## src/rtl/fp_pkg.sv

```systemverilog
// fp_pkg: shared floating-point format defaults, flag bit indices, operand classes and helpers
package fp_pkg;
  localparam int EXP_W_DEF = 5;
  localparam int MAN_W_DEF = 10;
  localparam int FLG_INV = 3;
  localparam int FLG_OVF = 2;
  localparam int FLG_UDF = 1;
  localparam int FLG_INX = 0;
  typedef enum logic [2:0] {ZERO, SUB, NORM, INF, QNAN, SNAN} fp_class_e;
  function automatic logic [63:0] qnan(input int exp_w, input int man_w);
    return (((64'd1 << exp_w) - 64'd1) << man_w) | (64'd1 << (man_w - 1));
  endfunction
endpackage

```

## src/rtl/fp_lzc.sv

```systemverilog
// fp_lzc: leading-zero counter, returns W when the input is all zeros
module fp_lzc #(
  parameter int W = 14,
  localparam int CW = $clog2(W + 1)
) (
  input  logic [W-1:0]  i_val,
  output logic [CW-1:0] o_cnt
);
  // highest set bit wins because later loop iterations override earlier ones
  always_comb begin
    o_cnt = CW'(W);
    for (int i = 0; i < W; i++) if (i_val[i]) o_cnt = CW'(W - 1 - i);
  end
endmodule

```

## src/rtl/fp_addsub_pipe.sv

```systemverilog
// fp_addsub_pipe: 3-stage IEEE-754 style adder/subtractor with RNE, subnormals, flags and valid/ready
module fp_addsub_pipe
  import fp_pkg::*;
#(
  parameter int EXP_W = EXP_W_DEF,
  parameter int MAN_W = MAN_W_DEF,
  localparam int W = 1 + EXP_W + MAN_W
) (
  input  logic         clk,
  input  logic         rst,
  input  logic [W-1:0] i_a,
  input  logic [W-1:0] i_b,
  input  logic         i_sub,
  input  logic         i_vld,
  output logic         o_rdy,
  output logic [W-1:0] o_res,
  output logic [3:0]   o_flags,
  output logic         o_res_vld,
  input  logic         i_res_rdy
);
  localparam int M = MAN_W + 4;
  localparam int E = EXP_W + 1;
  localparam int LZ_W = $clog2(M + 1);
  localparam logic [W-1:0] QN = W'(qnan(EXP_W, MAN_W));
  typedef struct packed {
    logic             vld;
    logic             sign;
    logic             eff_sub;
    logic             spec;
    logic             inv;
    logic [EXP_W-1:0] exp;
    logic [W-1:0]     spec_res;
  } hdr_t;
  typedef struct packed {
    hdr_t         h;
    logic [M-1:0] ml;
    logic [M-1:0] ms;
  } s1_t;
  typedef struct packed {
    hdr_t       h;
    logic [M:0] sum;
  } s2_t;
  function automatic fp_class_e classify(input logic [W-1:0] x);
    if (&x[W-2:MAN_W]) return (x[MAN_W-1:0] == '0) ? INF : (x[MAN_W-1] ? QNAN : SNAN);
    if (x[W-2:MAN_W] == '0) return (x[MAN_W-1:0] == '0) ? ZERO : SUB;
    return NORM;
  endfunction
  logic w_adv;
  logic [W-1:0] w_b, w_l;
  logic [W-2:0] w_s;
  fp_class_e w_ca, w_cb;
  logic w_swap, w_nan, w_ii, w_stk;
  logic [EXP_W-1:0] w_el, w_es, w_d, w_sh;
  logic [M-1:0] w_ms_raw, w_ms;
  s1_t w_s1, r_s1;
  logic [M:0] w_sum;
  s2_t w_s2, r_s2;
  logic [LZ_W-1:0] w_lz;
  logic w_cy, w_up, w_inx, w_ovf, w_zs;
  logic [E-1:0] w_e0, w_lim, w_lze, w_nsh, w_e1, w_ef;
  logic [M-1:0] w_norm;
  logic [MAN_W+1:0] w_mr;
  logic [MAN_W-1:0] w_mf;
  logic [W-1:0] w_res3, r_res;
  logic [3:0] w_flg3, r_flg;
  logic r_res_vld;
  assign w_adv = ~r_res_vld | i_res_rdy;
  assign o_rdy = w_adv;
  assign o_res = r_res;
  assign o_flags = r_flg;
  assign o_res_vld = r_res_vld;
  assign w_b = {i_b[W-1] ^ i_sub, i_b[W-2:0]};
  // S1: classify, put the larger magnitude first and align the smaller one with guard/round/sticky
  always_comb begin
    w_ca = classify(i_a);
    w_cb = classify(w_b);
    w_swap = w_b[W-2:0] > i_a[W-2:0];
    w_l = w_swap ? w_b : i_a;
    w_s = w_swap ? i_a[W-2:0] : w_b[W-2:0];
    w_el = (w_l[W-2:MAN_W] == '0) ? EXP_W'(1) : w_l[W-2:MAN_W];
    w_es = (w_s[W-2:MAN_W] == '0) ? EXP_W'(1) : w_s[W-2:MAN_W];
    w_d = w_el - w_es;
    w_sh = (w_d > EXP_W'(M - 1)) ? EXP_W'(M - 1) : w_d;
    w_ms_raw = {(w_s[W-2:MAN_W] != '0), w_s[MAN_W-1:0], 3'b000};
    w_ms = w_ms_raw >> w_sh;
    w_stk = |(w_ms_raw & ~({M{1'b1}} << w_sh));
    w_nan = (w_ca == QNAN) | (w_ca == SNAN) | (w_cb == QNAN) | (w_cb == SNAN);
    w_ii = (w_ca == INF) & (w_cb == INF) & (i_a[W-1] ^ w_b[W-1]);
    w_s1.h.vld = i_vld;
    w_s1.h.sign = w_l[W-1];
    w_s1.h.eff_sub = i_a[W-1] ^ w_b[W-1];
    w_s1.h.spec = w_nan | (w_ca == INF) | (w_cb == INF);
    w_s1.h.inv = (w_ca == SNAN) | (w_cb == SNAN) | w_ii;
    w_s1.h.exp = w_el;
    w_s1.h.spec_res = (w_nan | w_ii) ? QN : ((w_ca == INF) ? i_a : w_b);
    w_s1.ml = {(w_l[W-2:MAN_W] != '0), w_l[MAN_W-1:0], 3'b000};
    w_s1.ms = {w_ms[M-1:1], w_ms[0] | w_stk};
  end
  // S1 register: every stage loads together only when the output can advance
  always_ff @(posedge clk or posedge rst)
    if (rst) r_s1 <= '0;
    else if (w_adv) r_s1 <= w_s1;
  // S2: magnitude add/sub; the swap guarantees ml >= ms so the difference never goes negative
  assign w_sum = r_s1.h.eff_sub ? {1'b0, r_s1.ml} - {1'b0, r_s1.ms} : {1'b0, r_s1.ml} + {1'b0, r_s1.ms};
  assign w_s2 = {r_s1.h, w_sum};
  // S2 register
  always_ff @(posedge clk or posedge rst)
    if (rst) r_s2 <= '0;
    else if (w_adv) r_s2 <= w_s2;
  fp_lzc #(.W(M)) u_lzc (.i_val(r_s2.sum[M-1:0]), .o_cnt(w_lz));
  // S3: normalise (left shift capped so exponent stays >= 1), RNE round, repack and special-case mux
  always_comb begin
    w_cy = r_s2.sum[M];
    w_e0 = {1'b0, r_s2.h.exp};
    w_lim = w_e0 - E'(1);
    w_lze = E'(w_lz);
    w_nsh = w_cy ? '0 : ((w_lze < w_lim) ? w_lze : w_lim);
    w_norm = w_cy ? {r_s2.sum[M:2], r_s2.sum[1] | r_s2.sum[0]} : r_s2.sum[M-1:0] << w_nsh;
    w_e1 = w_cy ? w_e0 + E'(1) : w_e0 - w_nsh;
    w_inx = |w_norm[2:0];
    w_up = w_norm[2] & (w_norm[1] | w_norm[0] | w_norm[3]);
    w_mr = {1'b0, w_norm[M-1:3]} + (MAN_W+2)'(w_up);
    w_ef = w_mr[MAN_W+1] ? w_e1 + E'(1) : (w_mr[MAN_W] ? w_e1 : '0);
    w_mf = w_mr[MAN_W+1] ? w_mr[MAN_W:1] : w_mr[MAN_W-1:0];
    w_ovf = w_ef >= E'((1 << EXP_W) - 1);
    w_zs = ((r_s2.sum == '0) & r_s2.h.eff_sub) ? 1'b0 : r_s2.h.sign;
    w_res3 = r_s2.h.spec ? r_s2.h.spec_res :
             w_ovf ? {r_s2.h.sign, {EXP_W{1'b1}}, {MAN_W{1'b0}}} : {w_zs, w_ef[EXP_W-1:0], w_mf};
    w_flg3 = '0;
    w_flg3[FLG_INV] = r_s2.h.spec & r_s2.h.inv;
    w_flg3[FLG_OVF] = ~r_s2.h.spec & w_ovf;
    w_flg3[FLG_UDF] = ~r_s2.h.spec & ~w_ovf & (w_ef == '0) & w_inx;
    w_flg3[FLG_INX] = ~r_s2.h.spec & (w_inx | w_ovf);
  end
  // S3 register: result, flags and valid presented to the consumer
  always_ff @(posedge clk or posedge rst)
    if (rst) begin
      r_res_vld <= 1'b0;
      r_res <= '0;
      r_flg <= '0;
    end else if (w_adv) begin
      r_res_vld <= r_s2.h.vld;
      r_res <= w_res3;
      r_flg <= w_flg3;
    end
endmodule

```

## config.mk

```make
export PLATFORM = asap7
export DESIGN_NAME = fp_addsub_pipe
export DESIGN_NICKNAME = d
export VERILOG_FILES = /design/src/rtl/fp_pkg.sv /design/src/rtl/fp_lzc.sv /design/src/rtl/fp_addsub_pipe.sv
export SDC_FILE = /design/constraint.sdc
export NUM_CORES = 1
export LEC_CHECK = 0
export BUFFER_PORTS_ARGS = -buffer_cell BUFx2_ASAP7_75t_R
export CORE_UTILIZATION = 64
export CORNER = TC
export CTS_BUF_LIST = BUFx8_ASAP7_75t_R
export DETAILED_ROUTE_END_ITERATION = 16
export PLACE_DENSITY_LB_ADDON = 0.2
export SYNTH_ARGS = -nofsm -noshare
export SYNTH_HDL_FRONTEND = slang
export SYNTH_SLANG_ARGS = --single-unit
export TNS_END_PERCENT = 50
```

## constraint.sdc

```tcl
# times in ps, capacitances in fF
create_clock -name clk -period 900 [get_ports clk]
set_clock_uncertainty 15 [all_clocks]
set_input_delay 90 -clock clk [delete_from_list [all_inputs] [get_ports clk]]
set_output_delay 90 -clock clk [all_outputs]
set_load 1 [all_outputs]
```

==> results.sh, run 1 <==
export IMPL_outcome="finished clean"
export IMPL_p_seq_frac=0.247
export IMPL_cts_hold_buf=0
export IMPL_wl_m3_um=1710
export IMPL_fmaxAchievable_mhz=1250
export IMPL_peakVddDrop_mv=3.00
export IMPL_p_per_area_nw_per_um2=6730
export IMPL_start_util=0.654
export IMPL_min_period_ps=803
export IMPL_wl_m2_um=1110
export IMPL_cts_sinks=113
export IMPL_rsz0062_at_grt="no"
export IMPL_dr_total_vias=12000
export IMPL_clk_path_buf_depth=2
export IMPL_p_sw_frac=0.437
export IMPL_path_clk_slew_ps=16
export IMPL_drt_pass1_iter_count=6
export IMPL_async_flop_share=1.00
export IMPL_syn_inst=1214
export IMPL_hold_ws_ps=32.4
export IMPL_track_usage=0.130
export IMPL_pre_cts_slack_ps=115
export IMPL_ioPinCount=59
export IMPL_cts_repair_resized=0
export IMPL_grt_pass1_vias=10300
export IMPL_clockPowerShare=0.134
export IMPL_ys_seq_elements=113
export IMPL_final_nets=1371
export IMPL_arrival_ps=827
export IMPL_finalSetupViolations=0
export IMPL_yosysUniqueCellTypes=46
export IMPL_place_hpwl_um=2520
export IMPL_synth_area_um2=152
export IMPL_syn_avg_cell_area_um2=0.125
export IMPL_power_internal_w=0.000622
export IMPL_die_h_um=17.4
export IMPL_rows=56
export IMPL_slew_headroom=0.365
export IMPL_drive_gt1_frac=0.329
export IMPL_io_buffers=58
export IMPL_ys_seq_area_frac=0.281
export IMPL_htreeDepth=4
export IMPL_r2r_setup_slack_ps=97
export IMPL_wl_per_cell_um=2.27
export IMPL_crit_fanout=16
export IMPL_post_route_period_util=0.892
export IMPL_critPathCaptureType="register"
export IMPL_grt_max_degree=72
export IMPL_n_antenna_cell=0
export IMPL_fp_coreArea_um2=233
export IMPL_ys_warn_count=1
export IMPL_dp_cells=1423
export IMPL_drc=0
export IMPL_maxSlewViolCount=0
export IMPL_switchingPower_w=0.000482
export IMPL_vias_per_cell=8.27
export IMPL_p_comb_frac=0.618
export IMPL_drtIter0Drc=371
export IMPL_gp_congestion=0.653
export IMPL_hold_violations=0
export IMPL_postCtsSetupRepairBufs=0
export IMPL_wl_um=3300
export IMPL_drtAntennaViolNets=0
export IMPL_gr_total_overflow=0
export IMPL_syn2layout_area_growth_pct=7.74
export IMPL_start_kind="register"
export IMPL_cts_buffers=17
export IMPL_wl_m4_um=413
export IMPL_postLayoutSetupSlackWorst_ps=96.8
export IMPL_synth_ff_type="DFFASRHQNx1"
export IMPL_clkLatencyLatePin_ps=63
export IMPL_die_area_um2=303
export IMPL_worst_pin_slew_ps=203
export IMPL_leakage_nw=114
export IMPL_die_w_um=17.4
export IMPL_grt_pass1_wl_um=5150
export IMPL_final_cell_count_no_fill=1455
export IMPL_hold_class="input port to register"
export IMPL_cts_tree="built"
export IMPL_root_buffer="BUFx8"
export IMPL_critPathRequiredTime_ps=924
export IMPL_tns_ps=0
export IMPL_crit_type="register to register"
export IMPL_drv_cap=0
[power by group through the flow]
stage	registers (W)	logic (W)	clock network, W
4_1_cts	0.000272	0.000678	0.000149
3_5_place_dp	0.000275	0.000676	0
3_3_place_gp	0.000274	0.000671	0
5_1_grt	0.000276	0.000708	0.000154
2_1_floorplan	0.000248	0.000631	0
6_report	0.000273	0.000682	0.000148
[state kept, by name, indices dropped and copies added, names as in the netlist]
register   cells
o_flags        4
o_res         16
o_res_vld      1
r_s1          51
r_s2          41
[cell usage after synthesis (29+ instances only)]
master       count  area share
AOI21x1         29       0.022
INVx1          127       0.036
OR3x1           37       0.021
OAI21x1         29       0.022
BUFx2           77       0.037
XNOR2x2         38       0.040
AND3x1          52       0.030
AND2x2          76       0.044
DFFASRHQNx1    113        0.28
OA21x2          83       0.056
AO21x1         108       0.062
NAND2x1        100       0.057
NOR2x1          44       0.025
OA211x2         39       0.030
[metrics by stage]
step           power [W]   util  instance area (µm²)
5_1_grt          0.00114  0.705                  164
6_report         0.00110  0.705                  164
3_5_place_dp    0.000951  0.684                  159
2_1_floorplan   0.000880      -                  157
4_1_cts          0.00110  0.705                  164
3_3_place_gp    0.000945  0.684                  159
[layer usage]
| layer | share of wire | GRT usage |
|---|---|---|
| M7 | 0 | 0 |
| M6 | 0 | 0 |
| M5 | 0.022 | 0.0278 |
| M4 | 0.13 | 0.0248 |
| M3 | 0.52 | 0.280 |
| M2 | 0.34 | 0.298 |
[cells by family (layout without fill, tap and decap cells)]
kind of cell    count (synthesis)  in the layout  synth area share
compound gates                414            414             0.320
simple gates                  396            396             0.239
buf+inv                       210            227            0.0782
flops                         113            113             0.281
xor+xnor                       49             49            0.0516
fa+ha+maj                      31             31            0.0286
other cells                     1            113          0.000287
[placed cells by master (no fill, tap or decap), types with 6 or more instances in the layout]
cell type,n
AO21x1,108
XOR2x2,11
AND4x1,16
BUFx8,19
OAI21x1,29
TIEHIx1,113
AO21x2,8
AO22x1,12
AO221x1,21
BUFx2,58
XNOR2x2,38
AOI21x1,29
OA31x2,6
AND2x2,76
OA211x2,39
AO211x2,11
AND3x1,52
AOI211x1,14
OA21x2,83
AO32x1,21
AOI22x1,9
DFFASRHQNx1,113
MAJx2,27
BUFx3,10
INVx1,125
NAND2x1,100
OR4x1,24
OR2x2,23
NAND3x1,6
AND5x1,7
NOR2x1,44
OR3x1,37
NOR3x1,6
OA22x2,6
[worst max-delay path, cell delays in order, from the launching register on]
cell,delay (ps)
DFFASRHQNx1,84
AND4x2,53
OA31x2,41
NAND3x1,16
AND3x1,40
OA211x2,60
OR4x2,73
AND2x2,39
OR4x1,42
AO33x2,48
AO221x1,40
OR4x1,53
OR3x1,36
AO31x2,25
OR5x1,49
AND2x2,38
OAI22x1,22
[worst paths after layout]
kind | startpoint | endpoint | cells past startpoint
max in group asynchronous | rst | r_s1[3] | 3
setup reg to reg | r_s2[10] | o_flags[2] | 16
hold / removal | i_vld | r_s1[53] | 2
setup / recovery | r_s2[10] | o_flags[2] | 16
min in group asynchronous | rst | o_res[7] | 2
hold reg to reg | r_s2[40] | o_res_vld | 1
[layout make-up]
class                      instances  area [µm²]
timing repair buffer              68        5.10
clock buffer                      19        3.32
tap                              112        3.27
inverter                         127        5.61
multi-input combinational        890        97.4
tie                              113        4.94
fill                            1255        68.7
clock inverter                    13        1.47
sequential                       113        42.8
Note: power is estimated with default switching activity, not from simulation.
==> run 2, diff against run 1 <==
==> constraint.sdc (replaced) <==
# times in ps, capacitances in fF
create_clock -name clk -period 900 [get_ports clk]
set_clock_uncertainty 15 [all_clocks]
set_input_delay 45 -clock clk [delete_from_list [all_inputs] [get_ports clk]]
set_output_delay 45 -clock clk [all_outputs]
set_load 1 [all_outputs]
==> run 2 against run 1 <==
  * Critical path depth rose by 3
  * Largest cell class unchanged
  * Utilization rose by 0.10 points
  * First-iteration DRC count rose by 7.8%
  * Hold slack got worse by 28 ps
  * Routed wire length rose by 0.39%
  * Die area did not move
  * Cell count rose by 0.27%
==> results.sh, run 2 (synthesis gave the netlist of run 1 again) <==
export IMPL_crit_slowest_cell="FAx1"
export IMPL_min_period_ps=837
export IMPL_wl_um=3310
export IMPL_grt_max_degree=80
export IMPL_fillers=1277
export IMPL_final_cell_count_no_fill=1459
export IMPL_die_w_um=17.4
export IMPL_top_register="r_s1"
export IMPL_cts_tree="built"
export IMPL_peakVddDrop_mv=3.03
export IMPL_io_buffers=58
export IMPL_drtAntennaViolNets=0
export IMPL_hold_class="input port to register"
export IMPL_syn2layout_area_growth_pct=7.89
export IMPL_drtIter0Drc=400
export IMPL_total_power_w=0.00109
export IMPL_cts_repair_resized=0
export IMPL_fp_coreArea_um2=233
export IMPL_layout_commonest_cell="INVx1"
export IMPL_crit_family="simple AND/OR/NAND/NOR gates"
export IMPL_maxSlewViolCount=0
export IMPL_start_util=0.654
export IMPL_endpoint="o_res[12]"
export IMPL_vias_per_cell=8.21
export IMPL_worst_path_stages=19
export IMPL_hold_ws_ps=4.43
export IMPL_hold_violations=0
export IMPL_final_nets=1375
export IMPL_path_buf_inv=1
export IMPL_leakage_nw=114
export IMPL_crit_fanout=17
export IMPL_rows=56
export IMPL_start_kind="register"
export IMPL_worst_pin_slew_ps=250
export IMPL_grt_pass1_wl_um=5220
export IMPL_cp_cell_sequence="AND3x1 > XNOR2x2 > NAND3x1 > AND3x1 > NOR2x1 > AO21x1 > OA21x2 > AND2x2 > AO21x1 > FAx1 > INVx1 > FAx1 > OR3x1 > OR3x1 > OA21x2 > OA22x2 > AND2x2 > AO221x1 > OAI21x1"
export IMPL_cts_hold_buf=6
export IMPL_cts_sinks=113
export IMPL_cts_buffers=17
export IMPL_clk_path_buf_depth=2
export IMPL_final_util=0.706
export IMPL_ioPinCount=59
export IMPL_grt_pass1_vias=10300
export IMPL_critPathCaptureType="register"
export IMPL_dp_cells=1420
export IMPL_regToRegEndpoint="o_res[12]"
export IMPL_gr_total_overflow=0
export IMPL_critPathRequiredTime_ps=921
export IMPL_r2r_start="r_s2[31]"
export IMPL_slew_headroom=0.220
export IMPL_postCtsSetupRepairBufs=0
export IMPL_wl_per_cell_um=2.27
export IMPL_largest_reg_flops=51
export IMPL_fmaxAchievable_mhz=1190
export IMPL_finalSetupViolations=0
export IMPL_die_h_um=17.4
export IMPL_final_cell_mix="INVx1, DFFASRHQNx1, TIEHIx1"
export IMPL_track_usage=0.131
export IMPL_clkLatencyLatePin_ps=63
export IMPL_reg2reg_depth=19
export IMPL_drt_pass1_iter_count=4
export IMPL_arrival_ps=859
export IMPL_tns_ps=0
export IMPL_p_per_area_nw_per_um2=6660
export IMPL_htreeDepth=4
export IMPL_place_hpwl_um=2530
export IMPL_crit_type="register to register"
export IMPL_hold_depth=2
export IMPL_path_clk_slew_ps=15
export IMPL_startpoint="r_s2[31]"
export IMPL_root_buffer="BUFx8"
export IMPL_outcome="finished clean"
export IMPL_n_antenna_cell=0
export IMPL_dr_total_vias=12000
export IMPL_r2r_setup_slack_ps=63
export IMPL_post_route_period_util=0.930
export IMPL_gp_congestion=0.635
export IMPL_drc=0
export IMPL_drive_gt1_frac=0.331
export IMPL_drv_cap=0
export IMPL_rsz0062_at_grt="no"
export IMPL_die_area_um2=303
export IMPL_cp_slowest_stage_delay_ps=108
## run 2: cell count changes in the layout (fill, tap and decap cells not counted), sizes merged
| cell | change |
|---|---|
| BUF | +2 |
| CKINVDC | +1 |
| INV | +1 |
## run 2: layout make-up
cell class                      count  area [µm²]  area share
Clock inverter                     15        1.75      0.0107
Clock buffer                       17        2.97      0.0181
Tie cell                          113        4.94      0.0301
Tap cell                          112        3.27      0.0199
Inverter                          127        5.61      0.0342
Timing Repair Buffer               72        5.41      0.0329
Sequential cell                   113        42.8       0.261
Multi-Input combinational cell    890        97.4       0.593
## run 2: worst min path at each step
stage	start	to	slack [ps]
3_5_place_dp	r_s2[40]	o_res_vld	40
2_1_floorplan	i_vld	r_s1[53]	38
3_3_place_gp	r_s2[40]	o_res_vld	40
4_1_cts	i_b[6]	r_s1[34]	1
6_report	i_b[6]	r_s1[34]	4
5_1_grt	i_b[1]	r_s1[29]	0.7
## run 2: where the power goes
group / internal, W / switching [W] / total (W)
registers: 0.000208 / 0.0000644 / 0.000273
logic: 0.000332 / 0.000349 / 0.000681
clock network: 0.0000721 / 0.0000687 / 0.000141
total: 0.000612 / 0.000482 / 0.00109
## run 2: worst reg2reg max path, stage by stage (launching register included)
cell,delay (ps)
DFFASRHQNx1,87
AND3x1,38
XNOR2x2,48
NAND3x1,26
AND3x1,56
NOR2x1,24
AO21x1,35
OA21x2,50
AND2x2,35
AO21x1,27
FAx1,35
INVx1,21
FAx1,108
OR3x1,54
OR3x1,29
OA21x2,25
OA22x2,31
AND2x2,26
AO221x1,34
OAI21x1,10
## run 2: metrics by stage
step                worst slack (ps)  instance area (µm²)
floorplan                        125                  157
global placement                85.9                  159
detailed placement              79.6                  159
CTS                             75.6                  164
global route                    41.1                  164
finish                          62.9                  164
## run 2: per-layer routing
metal,track usage,up-vias,routed length [µm]
M1,-,4439,-
M2,0.307,6625,1150
M3,0.283,860,1750
M4,0.0252,55,371
M5,0.0205,0,43
M6,0,0,0
M7,0,-,0
==> run 3, diff against run 2 <==
BUFFER_PORTS_ARGS = -buffer_cell BUFx4_ASAP7_75t_R   (was -buffer_cell BUFx2_ASAP7_75t_R)
==> run 3 against run 2 <==
  * Combinational power increased by 2%
  * Register-to-register slack improved by 2 ps
  * Maximum frequency increased by 0.19%
  * Utilization increased by 0.89 points
  * Global-route usage increased by 0.15 points
  * Sequential cell count unchanged
==> results.sh, run 3 (synthesis gave the netlist of run 1 again) <==
export IMPL_track_usage=0.133
export IMPL_cp_slowest_stage_delay_ps=107
export IMPL_largest_reg_flops=51
export IMPL_final_cell_area_um2=166
export IMPL_startpoint="r_s2[31]"
export IMPL_peakVddDrop_mv=3.04
export IMPL_slew_headroom=0.229
export IMPL_fmaxAchievable_mhz=1200
export IMPL_p_sw_frac=0.439
export IMPL_top_register="r_s1"
export IMPL_leakage_nw=117
export IMPL_dr_total_vias=11800
export IMPL_p_per_area_nw_per_um2=6680
export IMPL_cts_buffers=17
export IMPL_die_h_um=17.4
export IMPL_pre_cts_slack_ps=79.0
export IMPL_drtIter0Drc=377
export IMPL_drive_gt1_frac=0.330
export IMPL_syn2layout_area_growth_pct=9.25
export IMPL_reg2reg_depth=19
export IMPL_rows=56
export IMPL_grt_pass1_vias=10500
export IMPL_die_area_um2=303
export IMPL_cts_repair_resized=0
export IMPL_final_util=0.715
export IMPL_critPathRequiredTime_ps=923
export IMPL_clkLatencyLatePin_ps=64
export IMPL_drv_cap=0
export IMPL_register_area_um2=42.8
export IMPL_p_seq_frac=0.244
export IMPL_dp_cells=1421
export IMPL_crit_slowest_cell="FAx1"
export IMPL_tns_ps=0
export IMPL_htreeDepth=4
export IMPL_wl_um=3320
export IMPL_final_nets=1372
export IMPL_vias_per_cell=8.14
export IMPL_maxSlewViolCount=0
export IMPL_clk_path_buf_depth=2
export IMPL_start_kind="register"
export IMPL_n_antenna_cell=0
export IMPL_post_route_period_util=0.928
export IMPL_postLayoutSetupSlackWorst_ps=64.5
export IMPL_r2r_setup_slack_ps=64
export IMPL_hold_violations=0
export IMPL_place_hpwl_um=2560
export IMPL_path_buf_inv=1
export IMPL_worst_path_stages=19
export IMPL_regToRegEndpoint="o_res[13]"
export IMPL_p_comb_frac=0.623
export IMPL_place_area_um2=161
export IMPL_endpoint="o_res[13]"
export IMPL_multi_input_area_um2=97.4
export IMPL_crit_type="register to register"
export IMPL_gr_total_overflow=0
export IMPL_switchingPower_w=0.000488
export IMPL_outcome="finished clean"
export IMPL_grt_pass1_wl_um=5270
export IMPL_fp_coreArea_um2=233
export IMPL_arrival_ps=858
export IMPL_drc=0
export IMPL_cp_cell_sequence="AND3x1 > XNOR2x2 > NAND3x1 > AND3x1 > NOR2x1 > AO21x1 > OA21x2 > AND2x2 > AO21x1 > FAx1 > INVx1 > FAx1 > OR3x1 > OR3x1 > OA21x2 > OA22x2 > AND2x2 > AO221x1 > OAI21x1"
export IMPL_min_period_ps=836
export IMPL_critPathCaptureType="register"
export IMPL_power_internal_w=0.000624
export IMPL_die_w_um=17.4
export IMPL_crit_family="simple AND/OR/NAND/NOR gates"
export IMPL_crit_fanout=17
export IMPL_drt_pass1_iter_count=4
export IMPL_r2r_start="r_s2[31]"
export IMPL_cts_tree="built"
export IMPL_start_util=0.654
export IMPL_fillers=1231
export IMPL_wl_per_cell_um=2.28
export IMPL_ioPinCount=59
export IMPL_root_buffer="BUFx8"
export IMPL_final_cell_mix="INVx1, DFFASRHQNx1, TIEHIx1"
export IMPL_cts_sinks=113
export IMPL_final_cell_count_no_fill=1456
export IMPL_gp_congestion=0.632
export IMPL_path_clk_slew_ps=16
export IMPL_layout_commonest_cell="INVx1"
export IMPL_worst_pin_slew_ps=247
export IMPL_rsz0062_at_grt="no"
export IMPL_drtAntennaViolNets=0
export IMPL_grt_max_degree=79
export IMPL_clockPowerShare=0.133
export IMPL_finalSetupViolations=0
export IMPL_hold_class="input port to register"
export IMPL_io_buffers=58
## run 3: worst register-to-register path, stage delays in order (launching register included)
cell,delay [ps]
DFFASRHQNx1,89
AND3x1,38
XNOR2x2,48
NAND3x1,26
AND3x1,55
NOR2x1,24
AO21x1,35
OA21x2,51
AND2x2,35
AO21x1,27
FAx1,35
INVx1,21
FAx1,107
OR3x1,54
OR3x1,29
OA21x2,24
OA22x2,31
AND2x2,25
AO221x1,34
OAI21x1,10
## run 3: how the worst min path moves through the flow
stage	from	end	slack, ps	depth (start not counted)
after floorplan	i_vld	r_s1[53]	38	1
after global routing	i_b[5]	r_s1[33]	0.01	2
after CTS	i_b[5]	r_s1[33]	1	2
after detailed placement	r_s2[40]	o_res_vld	42	1
final	i_b[5]	r_s1[33]	3	2
after global placement	r_s2[40]	o_res_vld	42	1
## run 3: final cells by class
| cell class | count | area share |
|---|---|---|
| clock buffer | 17 | 0.0179 |
| clock inverter | 15 | 0.0144 |
| inverter | 127 | 0.0338 |
| multi-input combinational | 890 | 0.586 |
| sequential | 113 | 0.258 |
| tap | 112 | 0.0196 |
| tie | 113 | 0.0297 |
| timing repair buffer | 69 | 0.0411 |
## run 3: timing repair
item                                   4_1_cts  5_1_grt
setup buffers                                0        0
endpoints found under the hold margin       37        0
hold buffers                                 3        0
## run 3: per-stage QoR
step	power [W]	hold WS, ps
floorplan	0.000880	37.9
global placement	0.000951	41.8
detailed placement	0.000959	42.1
CTS	0.00111	1.38
global route	0.00115	0.0114
finish	0.00111	2.66
## run 3: per-layer routing
metal  share of wire  vias to the layer above  wire, µm  global-route usage
M7                 0                        -         0                   0
M6           0.00030                        0         1                   0
M5             0.017                        2        58              0.0242
M4              0.12                       67       384              0.0279
M3              0.53                      868      1760               0.289
M2              0.34                     6476      1120               0.302
M1                 -                     4432         -                   -
## run 3: power groups by stage
stage          clock network (W)  registers, W  logic, W
3_3_place_gp                   0      0.000272  0.000679
6_report                0.000148      0.000272  0.000692
2_1_floorplan                  0      0.000248  0.000631
4_1_cts                 0.000148      0.000271  0.000687
3_5_place_dp                   0      0.000274  0.000684
5_1_grt                 0.000154      0.000275  0.000718
